`src/rtl/asyn_sched_b_if.sv`:
```
// Scheduler bus: requester handshakes plus the shared-engine control lines.
// The master side (requesters + engine) drives req_i, eng_done and clr_err;
// the scheduler (slave side) drives everything else.
interface asyn_sched_b_if #(
  parameter int NUM_REQ = 4,
  parameter int ID_W    = 2
);
  logic [NUM_REQ-1:0] req_i;
  logic [NUM_REQ-1:0] ack_o;
  logic               eng_start;
  logic [ID_W-1:0]    eng_sel;
  logic               eng_done;
  logic               busy;
  logic               err_timeout;
  logic               clr_err;

  modport master (
    output req_i, eng_done, clr_err,
    input  ack_o, eng_start, eng_sel, busy, err_timeout
  );

  modport slave (
    input  req_i, eng_done, clr_err,
    output ack_o, eng_start, eng_sel, busy, err_timeout
  );
endinterface

```
`src/rtl/asyn_sched_b.sv`:
```
// asyn_sched_b: clock-B scheduler sharing one compute engine between NUM_REQ
// 4-phase requesters. One job in flight, watchdog on engine completion,
// sticky timeout flag. Arbitration is round-robin by default; defining
// ASYN_SCHED_FIXED_PRIO_EN selects fixed lowest-index priority and removes
// the round-robin pointer.
module asyn_sched_b #(
  parameter int NUM_REQ     = 4,
  parameter int ID_W        = 2,
  parameter int TIMEOUT_CYC = 64,
  parameter int CNT_W       = 8
) (
  input logic           clk_B,
  input logic           rst_B,
  asyn_sched_b_if.slave bus
);
  localparam int PAD_W = 2**ID_W;

  typedef enum logic {IDLE = 1'b0, RUN = 1'b1} state_t;

  state_t             state;
  logic [CNT_W-1:0]   count;
  logic [PAD_W-1:0]   elig_pad;
  logic [PAD_W-1:0]   sel_oh;
  logic [ID_W-1:0]    winner;
  logic [ID_W-1:0]    idx;
  logic               any_elig;
  logic               done_ok;
  logic               tmo_hit;
  logic               finish;
  logic               tmo_err;
  logic [NUM_REQ-1:0] ack_set;
`ifndef ASYN_SCHED_FIXED_PRIO_EN
  logic [ID_W-1:0]    ptr;
`endif

  // Eligibility and one-hot of the served index, padded to 2**ID_W so that
  // ID_W-wide indices always land inside the vector.
  always_comb begin
    elig_pad = PAD_W'(bus.req_i & ~bus.ack_o);
    sel_oh   = '0;
    sel_oh[bus.eng_sel] = 1'b1;
  end

  // Winner search: first eligible index upward from the pointer (or from 0).
  always_comb begin
    winner   = '0;
    any_elig = 1'b0;
    idx      = '0;
    for (int unsigned k = 0; k < NUM_REQ; k++) begin
`ifdef ASYN_SCHED_FIXED_PRIO_EN
      idx = ID_W'(k);
`else
      idx = ID_W'((32'(ptr) + k) % 32'(NUM_REQ));
`endif
      if (!any_elig && elig_pad[idx]) begin
        any_elig = 1'b1;
        winner   = idx;
      end
    end
  end

  // Job completion: eng_done (not in the start cycle) or watchdog expiry.
  // A done pulse in the expiry cycle counts as a normal completion.
  always_comb begin
    done_ok = (state == RUN) && !bus.eng_start && bus.eng_done;
    tmo_hit = (state == RUN) && (count == CNT_W'(TIMEOUT_CYC));
    finish  = done_ok || tmo_hit;
    tmo_err = tmo_hit && !done_ok;
    ack_set = finish ? (NUM_REQ'(sel_oh) & bus.req_i) : '0;
  end

  // Scheduler FSM: IDLE arbitrates, RUN waits for completion or timeout.
  always_ff @(posedge clk_B) begin
    if (rst_B) begin
      state         <= IDLE;
      bus.eng_start <= 1'b0;
      bus.eng_sel   <= '0;
      bus.busy      <= 1'b0;
      count         <= '0;
`ifndef ASYN_SCHED_FIXED_PRIO_EN
      ptr           <= '0;
`endif
    end else begin
      bus.eng_start <= 1'b0;
      case (state)
        IDLE: begin
          if (any_elig) begin
            state         <= RUN;
            bus.eng_start <= 1'b1;
            bus.eng_sel   <= winner;
            bus.busy      <= 1'b1;
            count         <= '0;
          end
        end
        RUN: begin
          count <= count + 1'b1;
          if (finish) begin
            state    <= IDLE;
            bus.busy <= 1'b0;
`ifndef ASYN_SCHED_FIXED_PRIO_EN
            ptr      <= (bus.eng_sel == ID_W'(NUM_REQ - 1)) ? '0 : bus.eng_sel + 1'b1;
`endif
          end
        end
        default: state <= IDLE;
      endcase
    end
  end

  // Acks: set on completion while the request is still up, cleared once the
  // request is seen low; sticky timeout flag where set beats clear.
  always_ff @(posedge clk_B) begin
    if (rst_B) begin
      bus.ack_o       <= '0;
      bus.err_timeout <= 1'b0;
    end else begin
      bus.ack_o <= (bus.ack_o & bus.req_i) | ack_set;
      if (tmo_err)
        bus.err_timeout <= 1'b1;
      else if (bus.clr_err)
        bus.err_timeout <= 1'b0;
    end
  end
endmodule

```
`src/flat_wrapper.sv`:
```
// flat-port wrapper written by rule: the top's interface ports become plain ports
module asyn_sched_b_flat 
#(
  parameter int NUM_REQ     = 4,
  parameter int ID_W        = 2,
  parameter int TIMEOUT_CYC = 64,
  parameter int CNT_W       = 8
)
  (clk_B, rst_B, bus_req_i, bus_eng_done, bus_clr_err, bus_ack_o, bus_eng_start, bus_eng_sel, bus_busy, bus_err_timeout);
  asyn_sched_b_if #(.NUM_REQ(NUM_REQ), .ID_W(ID_W)) bus_i ();
  input logic clk_B;
  input logic rst_B;
  input wire logic [$bits(bus_i.req_i)-1:0] bus_req_i;
  input wire logic [$bits(bus_i.eng_done)-1:0] bus_eng_done;
  input wire logic [$bits(bus_i.clr_err)-1:0] bus_clr_err;
  output wire logic [$bits(bus_i.ack_o)-1:0] bus_ack_o;
  output wire logic [$bits(bus_i.eng_start)-1:0] bus_eng_start;
  output wire logic [$bits(bus_i.eng_sel)-1:0] bus_eng_sel;
  output wire logic [$bits(bus_i.busy)-1:0] bus_busy;
  output wire logic [$bits(bus_i.err_timeout)-1:0] bus_err_timeout;
  assign bus_i.req_i = bus_req_i;
  assign bus_i.eng_done = bus_eng_done;
  assign bus_i.clr_err = bus_clr_err;
  assign bus_ack_o = bus_i.ack_o;
  assign bus_eng_start = bus_i.eng_start;
  assign bus_eng_sel = bus_i.eng_sel;
  assign bus_busy = bus_i.busy;
  assign bus_err_timeout = bus_i.err_timeout;
  asyn_sched_b #(.NUM_REQ(NUM_REQ), .ID_W(ID_W), .TIMEOUT_CYC(TIMEOUT_CYC), .CNT_W(CNT_W)) u_core (.clk_B(clk_B), .rst_B(rst_B), .bus(bus_i));
endmodule
```
`config.mk`:
```
export PLATFORM = asap7
export DESIGN_NAME = asyn_sched_b_flat
export DESIGN_NICKNAME = d
export VERILOG_FILES = /design/src/rtl/asyn_sched_b_if.sv /design/src/rtl/asyn_sched_b.sv /design/src/flat_wrapper.sv
export SDC_FILE = /design/constraint.sdc
export NUM_CORES = 1
export LEC_CHECK = 0
export BUFFER_PORTS_ARGS = -buffer_cell BUFx4_ASAP7_75t_R
export CAP_MARGIN = 20
export CORE_MARGIN = 1.2
export CORE_UTILIZATION = 56
export CORNER = BC
export DETAILED_ROUTE_END_ITERATION = 10
export PLACE_DENSITY_LB_ADDON = 0.15
export SYNTH_ARGS = -nofsm -noshare
export SYNTH_HDL_FRONTEND = slang
export SYNTH_SLANG_ARGS = --single-unit
```
`constraint.sdc`:
```
# times in ps, capacitances in fF
create_clock -name clk_B -period 210 [get_ports clk_B]
set_input_delay 21 -clock clk_B [delete_from_list [all_inputs] [get_ports clk_B]]
set_output_delay 21 -clock clk_B [all_outputs]
set_load 2 [all_outputs]
```
# Word level (Yosys, flattened, before mapping)

Cells that the tools add are included.

Add/sub/neg operators: 5
Magnitude comparators: 6
Equality and inequality tests: 4
Mux-type cells: 30
Bitwise gates (word level): 6
Reductions and logical operators: 19

Operators with widths:

| kind                | count |
|---|---|
| $pmux 8 s2          | 1 |
| $lt 2x3->1 const B  | 5 |
| $mux 1              | 15 |
| $and 4x4->4         | 3 |
| $mux 2              | 5 |
| $add 8x1->8 const B | 1 |
| $bmux 1 s2          | 4 |
| $eq 8x7->1 const B  | 1 |
| $logic_and 1x1->1   | 8 |
| $mux 8              | 1 |
| $reduce_and 2->1    | 3 |
| $logic_not 1->1     | 5 |
| $add 2x1->2 const B | 2 |
| $add 2x2->2 const B | 2 |
| $mux 4              | 1 |
| $not 4->4           | 1 |
| $or 4x4->4          | 1 |
| $pmux 1 s2          | 2 |
| $demux 1 s2         | 1 |
| $eq 2x2->1 const B  | 1 |
| $ge 2x1->1 const B  | 1 |
| $ne 2x1->1 const B  | 1 |
| $ne 2x2->1 const B  | 1 |
| $reduce_bool 2->1   | 1 |
| other kinds (3)     | 3 |

Flip-flop bits (word level): 20
Bits of input ports: 8
Output and inout bits: 9
Word-level logic and storage cells: 78

# Depth between registers and ports, before layout

Gate-level depths: netlist of run 1.

Depth in word-level cells: 16
Depth in mapped cells: 6
Gate-level depth less buffers: 4

# Worst setup path before layout of run 1

OpenSTA, ideal clock, no wires.

Path kind: flip-flop to flip-flop
Start: reg u_core.count[2]
End: reg u_core.count[7]
Library setup time: 15.2 ps
Arrival time: 164.7 ps
Required time: 194.8 ps
Setup slack: 30.1 ps
Cell stages (with the launch flop): 5
Path buffers: 0
Clock period less this slack: 179.9 ps
Path through: DFFHQNx1 -> OR5x1 -> OR4x1 -> XOR2x2 -> AND3x2

Word-level cells in the longest chain between the ends: 2

Ends and longest elaborated chain:

| item                     | line               | source |
|---|---|---|
| start: declaration       | asyn_sched_b.sv:21 | `logic [CNT_W-1:0] count;` |
| start signal: assignment | asyn_sched_b.sv:96 | `count <= count + 1'b1;` |
| $add 8x1->8              | asyn_sched_b.sv:96 |  |
| $pmux 8 s2               | asyn_sched_b.sv:85 | `case (state)` |

Every way passes these cells.
A chain may end at the register's enable or synchronous reset.

# Worst setup path in the final report of run 1

Same ends and word-level chain as after synthesis.

==> qor.yml, run 1 <==
synth_seq_cells: 20
numCtsBuffers: 3
via_per_inst: 6.61
worstSetupEndpointType: "flop"
worst-path-max-fanout: 6
dieArea_sq_um: 60.1
clock-sinks: 20
via_count: 1183
synthesis.area_sq_um: 16.0
ctsRootBufferMaster: "BUFx2"
slew_violations: 0
rows: 19
clk_pin_slew_ps: 28
dr_wl_m4_um: 30
cts_tree: "built"
crit_required_ps: 239
overflow: 0
wl_m2_um: 117
slowest_delay_ps: 56
synthesis.nets: 131
finalCritPeriodShare: 0.879
max-vdd-ir-drop_uv: 7080
startpoint_type: "flop"
yosysWarnings: 1
die_y_um: 7.75
antenna_cells: 0
synth-main-ff-cell: "DFFHQNx1"
worstPathCellList: "OR5x1 > OR4x1 > XOR2x2 > AND3x2"
rsz0062_at_grt: "false"
synth_area_per_cell_sq_um: 0.130
outcome: "finished clean"
leakage_uw: 0.0118
p_per_area_nw_per_um2: 15100
grt_usage: 0.0609
hold_class: "input pin to flop"
die_x_um: 7.75
synthDistinctLibCells: 26
drc: 0
placed_cells: 174
first_pass_iters: 3
finClkSkew_ps: 2.76
critPathBufInv: 0
worst_path_max_delay_cell: "DFFHQNx1"
clk_path_buf_depth: 2
wl_per_cell_um: 1.58
dp_hpwl_um: 215
final_cell_mix: "DFFHQNx1, BUFx4, INVx1, AND2x2, NAND2x1"
syn_to_final_growth_pct: 17.7
placed_area_sq_um: 18.5
final_common_cell: "DFFHQNx1"
worstPathArrival_ps: 214
fin_nets: 150
finalSetupViolCount: 0
finalHoldViolCount: 0
slew-limit-headroom: 0.745
crit_family: "simple AND/OR/NAND/NOR gates"
critPathKind: "flop to flop"
layout_min_cycle_time_ps: 185
synthCells: 123
routed_wirelength_um: 282
cts_resized: 0
core_area_sq_um: 27.1
worst_pin_slew_ps: 81.5
grt_pass1_vias: 1112
drive_gt1_frac: 0.426
drtAntennaViolNets: 0
stdcell_count: 179
yosysSeqAreaShare: 0.364
grt_pass1_wl_um: 475
finalSetupTns_ps: 0
clk_latency_ps: 35
io_pins: 17
synthArstFlopShare: 0
wl_m3_um: 129
port-buffer-count: 16
dr.max_layer_used: "M5"
drtIter0Drc: 20
drv_cap: 0
gp_congestion: 0.471
finalInstanceArea_sq_um: 18.9
ctsHtreeMaxLevel: 1
grt_max_degree: 19
initial_core_util: 0.591
fmax_ghz: 5.42
fillerInstances: 149
==> path summary, 6_finish.rpt <==
| check | to | cells after the start | from | slack, ps |
|---|---|---|---|---|
| worst max-delay path | u_core.count[7] | 4 | u_core.count[2] | 25 |
| worst min-delay path | u_core.count[0] | 3 | rst_B | 8 |
| worst max register to register | u_core.count[7] | 4 | u_core.count[2] | 25 |
| worst min register to register | u_core.bus.busy | 2 | u_core.bus.busy | 51 |
==> synthesized netlist by cell type, types with 3 or more instances <==
cell	instances	share of area
DFFHQNx1	20	0.36
INVx1	14	0.038
AND2x2	10	0.055
NAND2x1	9	0.049
OA211x2	8	0.058
OA21x2	8	0.051
AND3x1	7	0.038
NOR2x1	5	0.027
OAI22x1	5	0.045
XNOR2x2	5	0.050
AND4x1	4	0.025
BUFx3	4	0.022
OR3x1	4	0.022
OAI21x1	3	0.022
OR4x1	3	0.019
==> stage by stage <==
stage	hold WS, ps	utilization	total power [uW]	worst slack [ps]
finish	7.96	0.695	285	25.4
global placement	35.9	0.682	217	27.8
CTS	7.18	0.695	285	26.6
global route	6.64	0.695	293	19.6
floorplan	17.3	-	204	30.1
detailed placement	36.3	0.682	218	23.3
==> final cells by class <==
type,count,area (sq um),share of cell area
multi-input combinational,82,8.98,0.476
timing repair buffer,21,2.06,0.109
inverter,14,0.612,0.0324
clock buffer,3,0.219,0.0116
sequential,20,5.83,0.309
tap,38,1.11,0.0587
clock inverter,1,0.0729,0.00386
==> layer usage <==
| metal | GRT usage | vias to the layer above |
|---|---|---|
| M1 | - | 468 |
| M5 | 0.0122 | 0 |
| M2 | 0.136 | 641 |
| M6 | 0 | 0 |
| M3 | 0.123 | 69 |
| M7 | 0 | - |
| M4 | 0.0231 | 5 |
==> kinds of logic after synthesis <==
group / after synthesis / share of synthesized area
AO/OA/AOI/OAI: 31 / 0.241
flip-flops: 20 / 0.364
buffers and inverters: 21 / 0.0764
XOR/XNOR: 6 / 0.0600
AND/OR/NAND/NOR: 45 / 0.259
==> tightest hold or removal path: cells and delay by family <==
kind	cells	cell delay, ps
and+or+nand+nor	1	8
buffers and inverters	2	27
==> power by group <==
group | total [uW] | switching (uW) | internal [uW]
logic | 57.2 | 27.0 | 30.1
clock network | 71.4 | 49.1 | 22.3
registers | 156 | 6.71 | 149
==> flip-flops by register name, indices dropped and copies added (netlist names) <==
signal / count
u_core.bus.err_timeout: 1
u_core.bus.ack_o: 4
u_core.ptr: 2
u_core.bus.eng_start: 1
u_core.bus.eng_sel: 2
u_core.bus.busy: 1
u_core.count: 8
u_core.state: 1
==> timing repair <==
action,4_1_cts,5_1_grt
setup buffers,0,0
hold buffers,1,0
endpoints found under the setup margin,0,0
hold endpoints to repair,2,0
No activity file was read; power rests on OpenSTA's default activity.
==> run 2, diff against run 1 <==
ABC_AREA = 1   (was unset)
CELL_PAD_IN_SITES_DETAIL_PLACEMENT = 0   (was unset)
CELL_PAD_IN_SITES_GLOBAL_PLACEMENT = 1   (was unset)
CORE_UTILIZATION = 46   (was 56)
==> run 2 against run 1 <==
Sequential power grew 3%. Critical path type unchanged. Routed wire length grew 24%. Critical endpoint is now u_core.count[5]. Final cell count grew 29%. Critical path depth grew 4. Area after synthesis grew 26%. Core utilization shrank 12 points.
==> qor.yml, run 2 <==
yosysTopAreaCell: "DFFHQNx1"  # unchanged
p_int_uw: 228  # was 202 uW
via_per_inst: 5.87  # was 6.61
slowest_delay_ps: 42  # was 56 ps
final_cell_mix: "NAND2x1, AOI21x1, INVx1, DFFHQNx1, NOR2x1"  # was DFFHQNx1, BUFx4, INVx1, AND2x2, NAND2x1
worstPathArrival_ps: 225  # was 214 ps
slew-limit-headroom: 0.800  # was 0.745
yosysTopAreaCellShare: 0.289  # was 0.364
antenna_cells: 0  # unchanged
yosysSeqAreaShare: 0.289  # was 0.364
worstSetupEndpointType: "flop"  # unchanged
critPathKind: "flop to flop"  # unchanged
synthesis.nets: 174  # was 131
reg2reg_depth: 8  # was 4
p_comb_frac: 0.321  # was 0.201
io_pins: 17  # unchanged
synth.most_common_cell: "NAND2x1"  # was DFFHQNx1
postCtsSetupRepairBufs: 0  # unchanged
netlist_top_cells_area: "DFFHQNx1, AOI21x1, NAND2x1, NOR2x1, OAI21x1"  # was DFFHQNx1, OA211x2, AND2x2, OA21x2, XNOR2x2
synthDistinctLibCells: 25  # was 26
dieArea_sq_um: 81.5  # was 60.1 sq um
via_count: 1355  # was 1183
port-buffer-count: 16  # unchanged
crit_required_ps: 237  # was 239 ps
startpoint: "u_core.ptr[0]"  # was u_core.count[2]
hold_buffers: 0  # was 1
clk_path_buf_depth: 2  # unchanged
hold_class: "input pin to flop"  # unchanged
rsz0062_at_grt: "false"  # unchanged
r2r_start: "u_core.ptr[0]"  # was u_core.count[2]
worst_path_max_delay_cell: "AND3x1"  # was DFFHQNx1
finalInstanceArea_sq_um: 23.3  # was 18.9 sq um
grt_pass1_vias: 1306  # was 1112
top_usage_layer: "M2"  # unchanged
initial_core_util: 0.498  # was 0.591
switchingPower_uw: 124  # was 82.9 uW
startpoint_type: "flop"  # unchanged
wl_per_cell_um: 1.52  # was 1.58 um
rows: 23  # was 19
ctsRootBufferMaster: "BUFx2"  # unchanged
hold_depth: 2  # was 3
synth_comb_area_leader: "simple AND/OR/NAND/NOR gates"  # unchanged
synthesis.area_sq_um: 20.2  # was 16.0 sq um
finalCritPeriodShare: 0.946  # was 0.879
outcome: "finished clean"  # unchanged
overflow: 0  # unchanged
drtIter0Drc: 16  # was 20
synth_xor_area_frac: 0.0159  # was 0.0600
max-vdd-ir-drop_uv: 4690  # was 7080 uV
holdCritStartpoint: "rst_B"  # unchanged
drtAntennaViolNets: 0  # unchanged
drv_cap: 0  # unchanged
die_x_um: 9.03  # was 7.75 um
grtUsagem4: 0.0176  # was 0.0231
grt_use_m3: 0.111  # was 0.123
leakage_uw: 0.0136  # was 0.0118 uW
drc: 0  # unchanged
clock-sinks: 20  # unchanged
first_pass_iters: 2  # was 3
worstPathCellList: "BUFx6f > INVx8 > AOI21x1 > NOR2x1 > NOR2x1 > AND3x1 > NAND2x1 > AOI21x1"  # was OR5x1 > OR4x1 > XOR2x2 > AND3x2
cts_resized: 0  # unchanged
synthArstFlopShare: 0  # unchanged
grt_pass1_wl_um: 592  # was 475 um
yosysWarnings: 1  # unchanged
drive_gt1_frac: 0.205  # was 0.426
p_sw_frac: 0.352  # was 0.291
grt_max_degree: 12  # was 19
clk_pin_slew_ps: 28  # about the same
layout_min_cycle_time_ps: 199  # was 185 ps
routed_wirelength_um: 351  # was 282 um
placed_area_sq_um: 22.9  # was 18.5 sq um
synthCells: 166  # was 123
synth_compound_area_frac: 0.303  # was 0.241
grt_util_m2: 0.139  # was 0.136
final_common_cell: "NAND2x1"  # was DFFHQNx1
synth_area_per_cell_sq_um: 0.122  # was 0.130 sq um
largest_reg_flops: 8  # unchanged
dp_hpwl_um: 293  # was 215 um
syn_to_final_growth_pct: 15.2  # was 17.7%
worst_pin_slew_ps: 64.0  # was 81.5 ps
synthSimpleGateAreaFrac: 0.305  # was 0.259
ctsHtreeMaxLevel: 1  # unchanged
finClkSkew_ps: 2.80  # was 2.76 ps
finalSetupViolCount: 0  # unchanged
fin_total_pwr_uw: 352  # was 285 uW
gp_congestion: 0.498  # was 0.471
worst-path-max-fanout: 9  # was 6
top_regs: "u_core.count x8, u_core.bus.ack_o x4"  # unchanged
clk_latency_ps: 35  # about the same
synth_seq_cells: 20  # unchanged
synth-main-ff-cell: "DFFHQNx1"  # unchanged
synth_fa_ha_area_frac: 0  # unchanged
core_area_sq_um: 40.6  # was 27.1 sq um
numCtsBuffers: 3  # unchanged
finalHoldViolCount: 0  # unchanged
finalSetupTns_ps: 0  # unchanged
grt_usage: 0.0577  # was 0.0609
cts_tree: "built"  # unchanged
seqPwrFrac: 0.454  # was 0.548
fin_nets: 194  # was 150
synth_common_cells: "NAND2x1, AOI21x1, INVx1, DFFHQNx1, NOR2x1"  # was DFFHQNx1, INVx1, AND2x2, NAND2x1
slew_violations: 0  # unchanged
timing.hold.ws_ps: 3.90  # was 7.96 ps
clock_power_share: 0.225  # was 0.251
fmax_ghz: 5.03  # was 5.42 GHz
die_y_um: 9.03  # was 7.75 um
regMostFlops: "u_core.count"  # unchanged
p_per_area_nw_per_um2: 15100  # about the same
run 2: cell count changes in the layout (fill, tap and decap cells not counted), sizes merged, moves of 6 or more:
cell   previous run  this run
INV              15        23
AOI21             0        26
NOR2              5        21
OA211             8         0
AND2             10         4
OAI21             3        12
AO21              0         7
OA21              8         2
NAND2             9        27
run 2: area by class of cell:
| type | instances | area, sq um |
|---|---|---|
| flip-flops and latches | 20 | 5.83 |
| repair buffers | 20 | 2.04 |
| fillers | 225 | 17.3 |
| clock buffers | 4 | 0.335 |
| multi-input cells | 118 | 12.6 |
| inverters | 23 | 1.11 |
| well taps | 46 | 1.34 |
run 2: critical path, delay by kind of cell, from the launching register on:
kind / cells / cell delay [ps]
AND/OR/NAND/NOR: 4 / 87
AO/OA/AOI/OAI: 2 / 28
flip-flops: 1 / 42
buffers and inverters: 2 / 28
run 2: metrics by stage:
stage | setup slack [ps] | utilization | cells
final | 11.4 | 0.573 | 231
after global routing | 5.14 | 0.573 | 231
after CTS | 13.9 | 0.573 | 231
after detailed placement | 11.8 | 0.565 | 227
after global placement | 16.4 | 0.565 | 227
after floorplan | 27.7 | - | 166
run 2: final timing paths:
kind,end,slack (ps)
worst min-delay path,u_core.bus.err_timeout,4
worst max register to register,u_core.count[5],11
worst max-delay path,u_core.count[5],11
worst min register to register,u_core.bus.busy,45
run 2: power by group through the flow:
stage	sequential (uW)	combinational (uW)	clock, uW
6_report	160	113	79.1
5_1_grt	161	119	83.7
4_1_cts	160	114	80.8
3_5_place_dp	165	114	0
3_3_place_gp	165	113	0
2_1_floorplan	165	95.2	0
run 2: logic make-up (layout without fill, tap and decap cells):
family	after synthesis	count (layout)
AO/OA/AOI/OAI	52	52
XOR/XNOR	2	2
buffers and inverters	28	47
flip-flops	20	20
AND/OR/NAND/NOR	64	64
run 2: metal layers:
metal / vias to the layer above / wire, um
M2: 717 / 152
M1: 576 / -
M7: - / 0
M5: 0 / 6
M4: 8 / 24
M3: 54 / 167
M6: 0 / 0
==> run 3, diff against run 2 <==
PLACE_DENSITY_LB_ADDON = 0.1   (was 0.15)
==> run 3 against run 2 <==
Core utilization decreased by 0.29 points. Final cell count decreased by 0.43%. Design area decreased by 0.50%. Register-to-register slack improved by 5 ps. Sequential power about the same. Combinational power about the same. Fmax increased by 2.4%. Global-route usage increased by 0.20 points. First-iteration DRC count increased to 3.9 times the previous value. Count of clock-buffer cells in the layout decreased by 1. Highest routed layer unchanged.
==> qor.yml, run 3 (synthesized netlist as in run 2, its figures left out) <==
crit_required_ps: 239  # was 237 ps
via_count: 1358  # was 1355
die_y_um: 9.03  # unchanged
reg2reg_depth: 7  # was 8
worst_path_max_delay_cell: "DFFHQNx1"  # was AND3x1
slew-limit-headroom: 0.818  # was 0.800
via_per_inst: 5.90  # was 5.87
finalHoldViolCount: 0  # unchanged
drive_gt1_frac: 0.201  # was 0.205
rows: 23  # unchanged
clk_pin_slew_ps: 25  # was 28 ps
port-buffer-count: 16  # unchanged
cts_tree: "built"  # unchanged
finClkSkew_ps: 2.27  # was 2.80 ps
syn_to_final_growth_pct: 14.6  # was 15.2%
outcome: "finished clean"  # unchanged
overflow: 0  # unchanged
drtAntennaViolNets: 0  # unchanged
routed_wirelength_um: 352  # was 351 um
layout_min_cycle_time_ps: 194  # was 199 ps
regMostFlops: "u_core.count"  # unchanged
postCtsSetupRepairBufs: 0  # unchanged
worst_pin_slew_ps: 58.4  # was 64.0 ps
drtIter0Drc: 63  # was 16
drc: 0  # unchanged
top_regs: "u_core.count x8, u_core.bus.ack_o x4"  # unchanged
clk_path_buf_depth: 2  # unchanged
fin_nets: 194  # unchanged
grt_usage: 0.0597  # was 0.0577
critPathKind: "flop to flop"  # unchanged
io_pins: 17  # unchanged
holdPathEnd: "u_core.bus.err_timeout"  # unchanged
dp_hpwl_um: 298  # was 293 um
grt_pass1_wl_um: 618  # was 592 um
clk_latency_ps: 34  # was 35 ps
ctsHtreeMaxLevel: 1  # unchanged
slew_violations: 0  # unchanged
finalSetupTns_ps: 0  # unchanged
rrSetupSlack_ps: 16  # was 11 ps
antenna_cells: 0  # unchanged
core_area_sq_um: 40.6  # unchanged
startpoint: "u_core.ptr[0]"  # unchanged
placed_area_sq_um: 22.9  # unchanged
finalInstanceArea_sq_um: 23.1  # was 23.3 sq um
holdCritStartpoint: "rst_B"  # unchanged
gp_congestion: 0.509  # was 0.498
worstPathArrival_ps: 223  # was 225 ps
grt_pass1_vias: 1356  # was 1306
startpoint_type: "flop"  # unchanged
final_cell_mix: "NAND2x1, AOI21x1, INVx1, DFFHQNx1, NOR2x1"  # unchanged
p_per_area_nw_per_um2: 14600  # was 15100 nW/um^2
r2r_start: "u_core.ptr[0]"  # unchanged
ctsRootBufferMaster: "BUFx2"  # unchanged
hold_class: "input pin to flop"  # unchanged
die_x_um: 9.03  # unchanged
slowest_delay_ps: 45  # was 42 ps
crit-reg2reg-capture: "u_core.count[0]"  # was u_core.count[5]
finalCritPeriodShare: 0.924  # was 0.946
drv_cap: 0  # unchanged
clock-sinks: 20  # unchanged
grt_max_degree: 11  # was 12
worstSetupEndpointType: "flop"  # unchanged
dieArea_sq_um: 81.5  # unchanged
hold_depth: 2  # unchanged
finalSetupViolCount: 0  # unchanged
initial_core_util: 0.498  # unchanged
cts_resized: 0  # unchanged
fmax_ghz: 5.16  # was 5.03 GHz
worstPathCellList: "BUFx6f > INVx8 > AOI21x1 > NOR2x2 > NOR2x2 > AND3x1 > OA21x2"  # was BUFx6f > INVx8 > AOI21x1 > NOR2x1 > NOR2x1 > AND3x1 > NAND2x1 > AOI21x1
hold_buffers: 0  # unchanged
final_common_cell: "NAND2x1"  # unchanged
first_pass_iters: 2  # unchanged
wl_per_cell_um: 1.53  # was 1.52 um
leakage_uw: 0.0135  # was 0.0136 uW
rsz0062_at_grt: "false"  # unchanged
largest_reg_flops: 8  # unchanged
max-vdd-ir-drop_uv: 4520  # was 4690 uV
worst-path-max-fanout: 7  # was 9
numCtsBuffers: 3  # unchanged
crit_top_cell: "NOR2x2"
==> run 3: cell types whose count changed in the layout (fill, tap and decap cells not counted) <==
cell / previous run / this run
BUFx4f: 1 / 0
==> run 3: worst max-delay path by stage <==
stage | endpoint | slack (ps) | cells past startpoint
2_1_floorplan | u_core.count[0] | 28 | 8
3_3_place_gp | u_core.count[0] | 15 | 7
3_5_place_dp | u_core.count[0] | 12 | 7
4_1_cts | u_core.count[2] | 15 | 8
5_1_grt | u_core.count[2] | 7 | 8
6_report | u_core.count[0] | 16 | 7
==> run 3: where the power goes <==
group	internal, uW	switching [uW]
sequential	152	8.06
combinational	44.9	68.3
clock	19.6	44.3
==> run 3: layout make-up <==
class                      count  area (sq um)
clock buffer                   3         0.219
fill                         239          17.4
tap                           46          1.34
timing repair buffer          20          2.04
multi-input combinational    118          12.6
sequential                    20          5.83
inverter                      23          1.11
==> run 3: routing by layer <==
metal | vias to the layer above | wire length (um) | track usage
M7 | - | 0 | 0
M6 | 0 | 0 | 0
M5 | 0 | 6 | 0.0102
M4 | 8 | 23 | 0.0176
M3 | 50 | 160 | 0.112
M2 | 725 | 162 | 0.149
M1 | 575 | - | -
==> run 3: critical path: cells and delay by family, from the launching register on <==
family	cells	cell delay [ps]
AND/OR/NAND/NOR	3	71
flip-flops	1	45
AO/OA/AOI/OAI	2	44
buffers and inverters	2	26
==> run 3: stage by stage <==
| step | setup WS (ps) | utilization | hold WS, ps | instances | power, uW |
|---|---|---|---|---|---|
| global route | 6.97 | 0.570 | 3.05 | 230 | 350 |
| CTS | 15.5 | 0.570 | 3.65 | 230 | 340 |
| floorplan | 27.7 | - | 24.0 | 166 | 260 |
| finish | 16.1 | 0.570 | 3.73 | 230 | 338 |
| global placement | 14.6 | 0.565 | 42.8 | 227 | 279 |
| detailed placement | 12.0 | 0.565 | 42.8 | 227 | 280 |
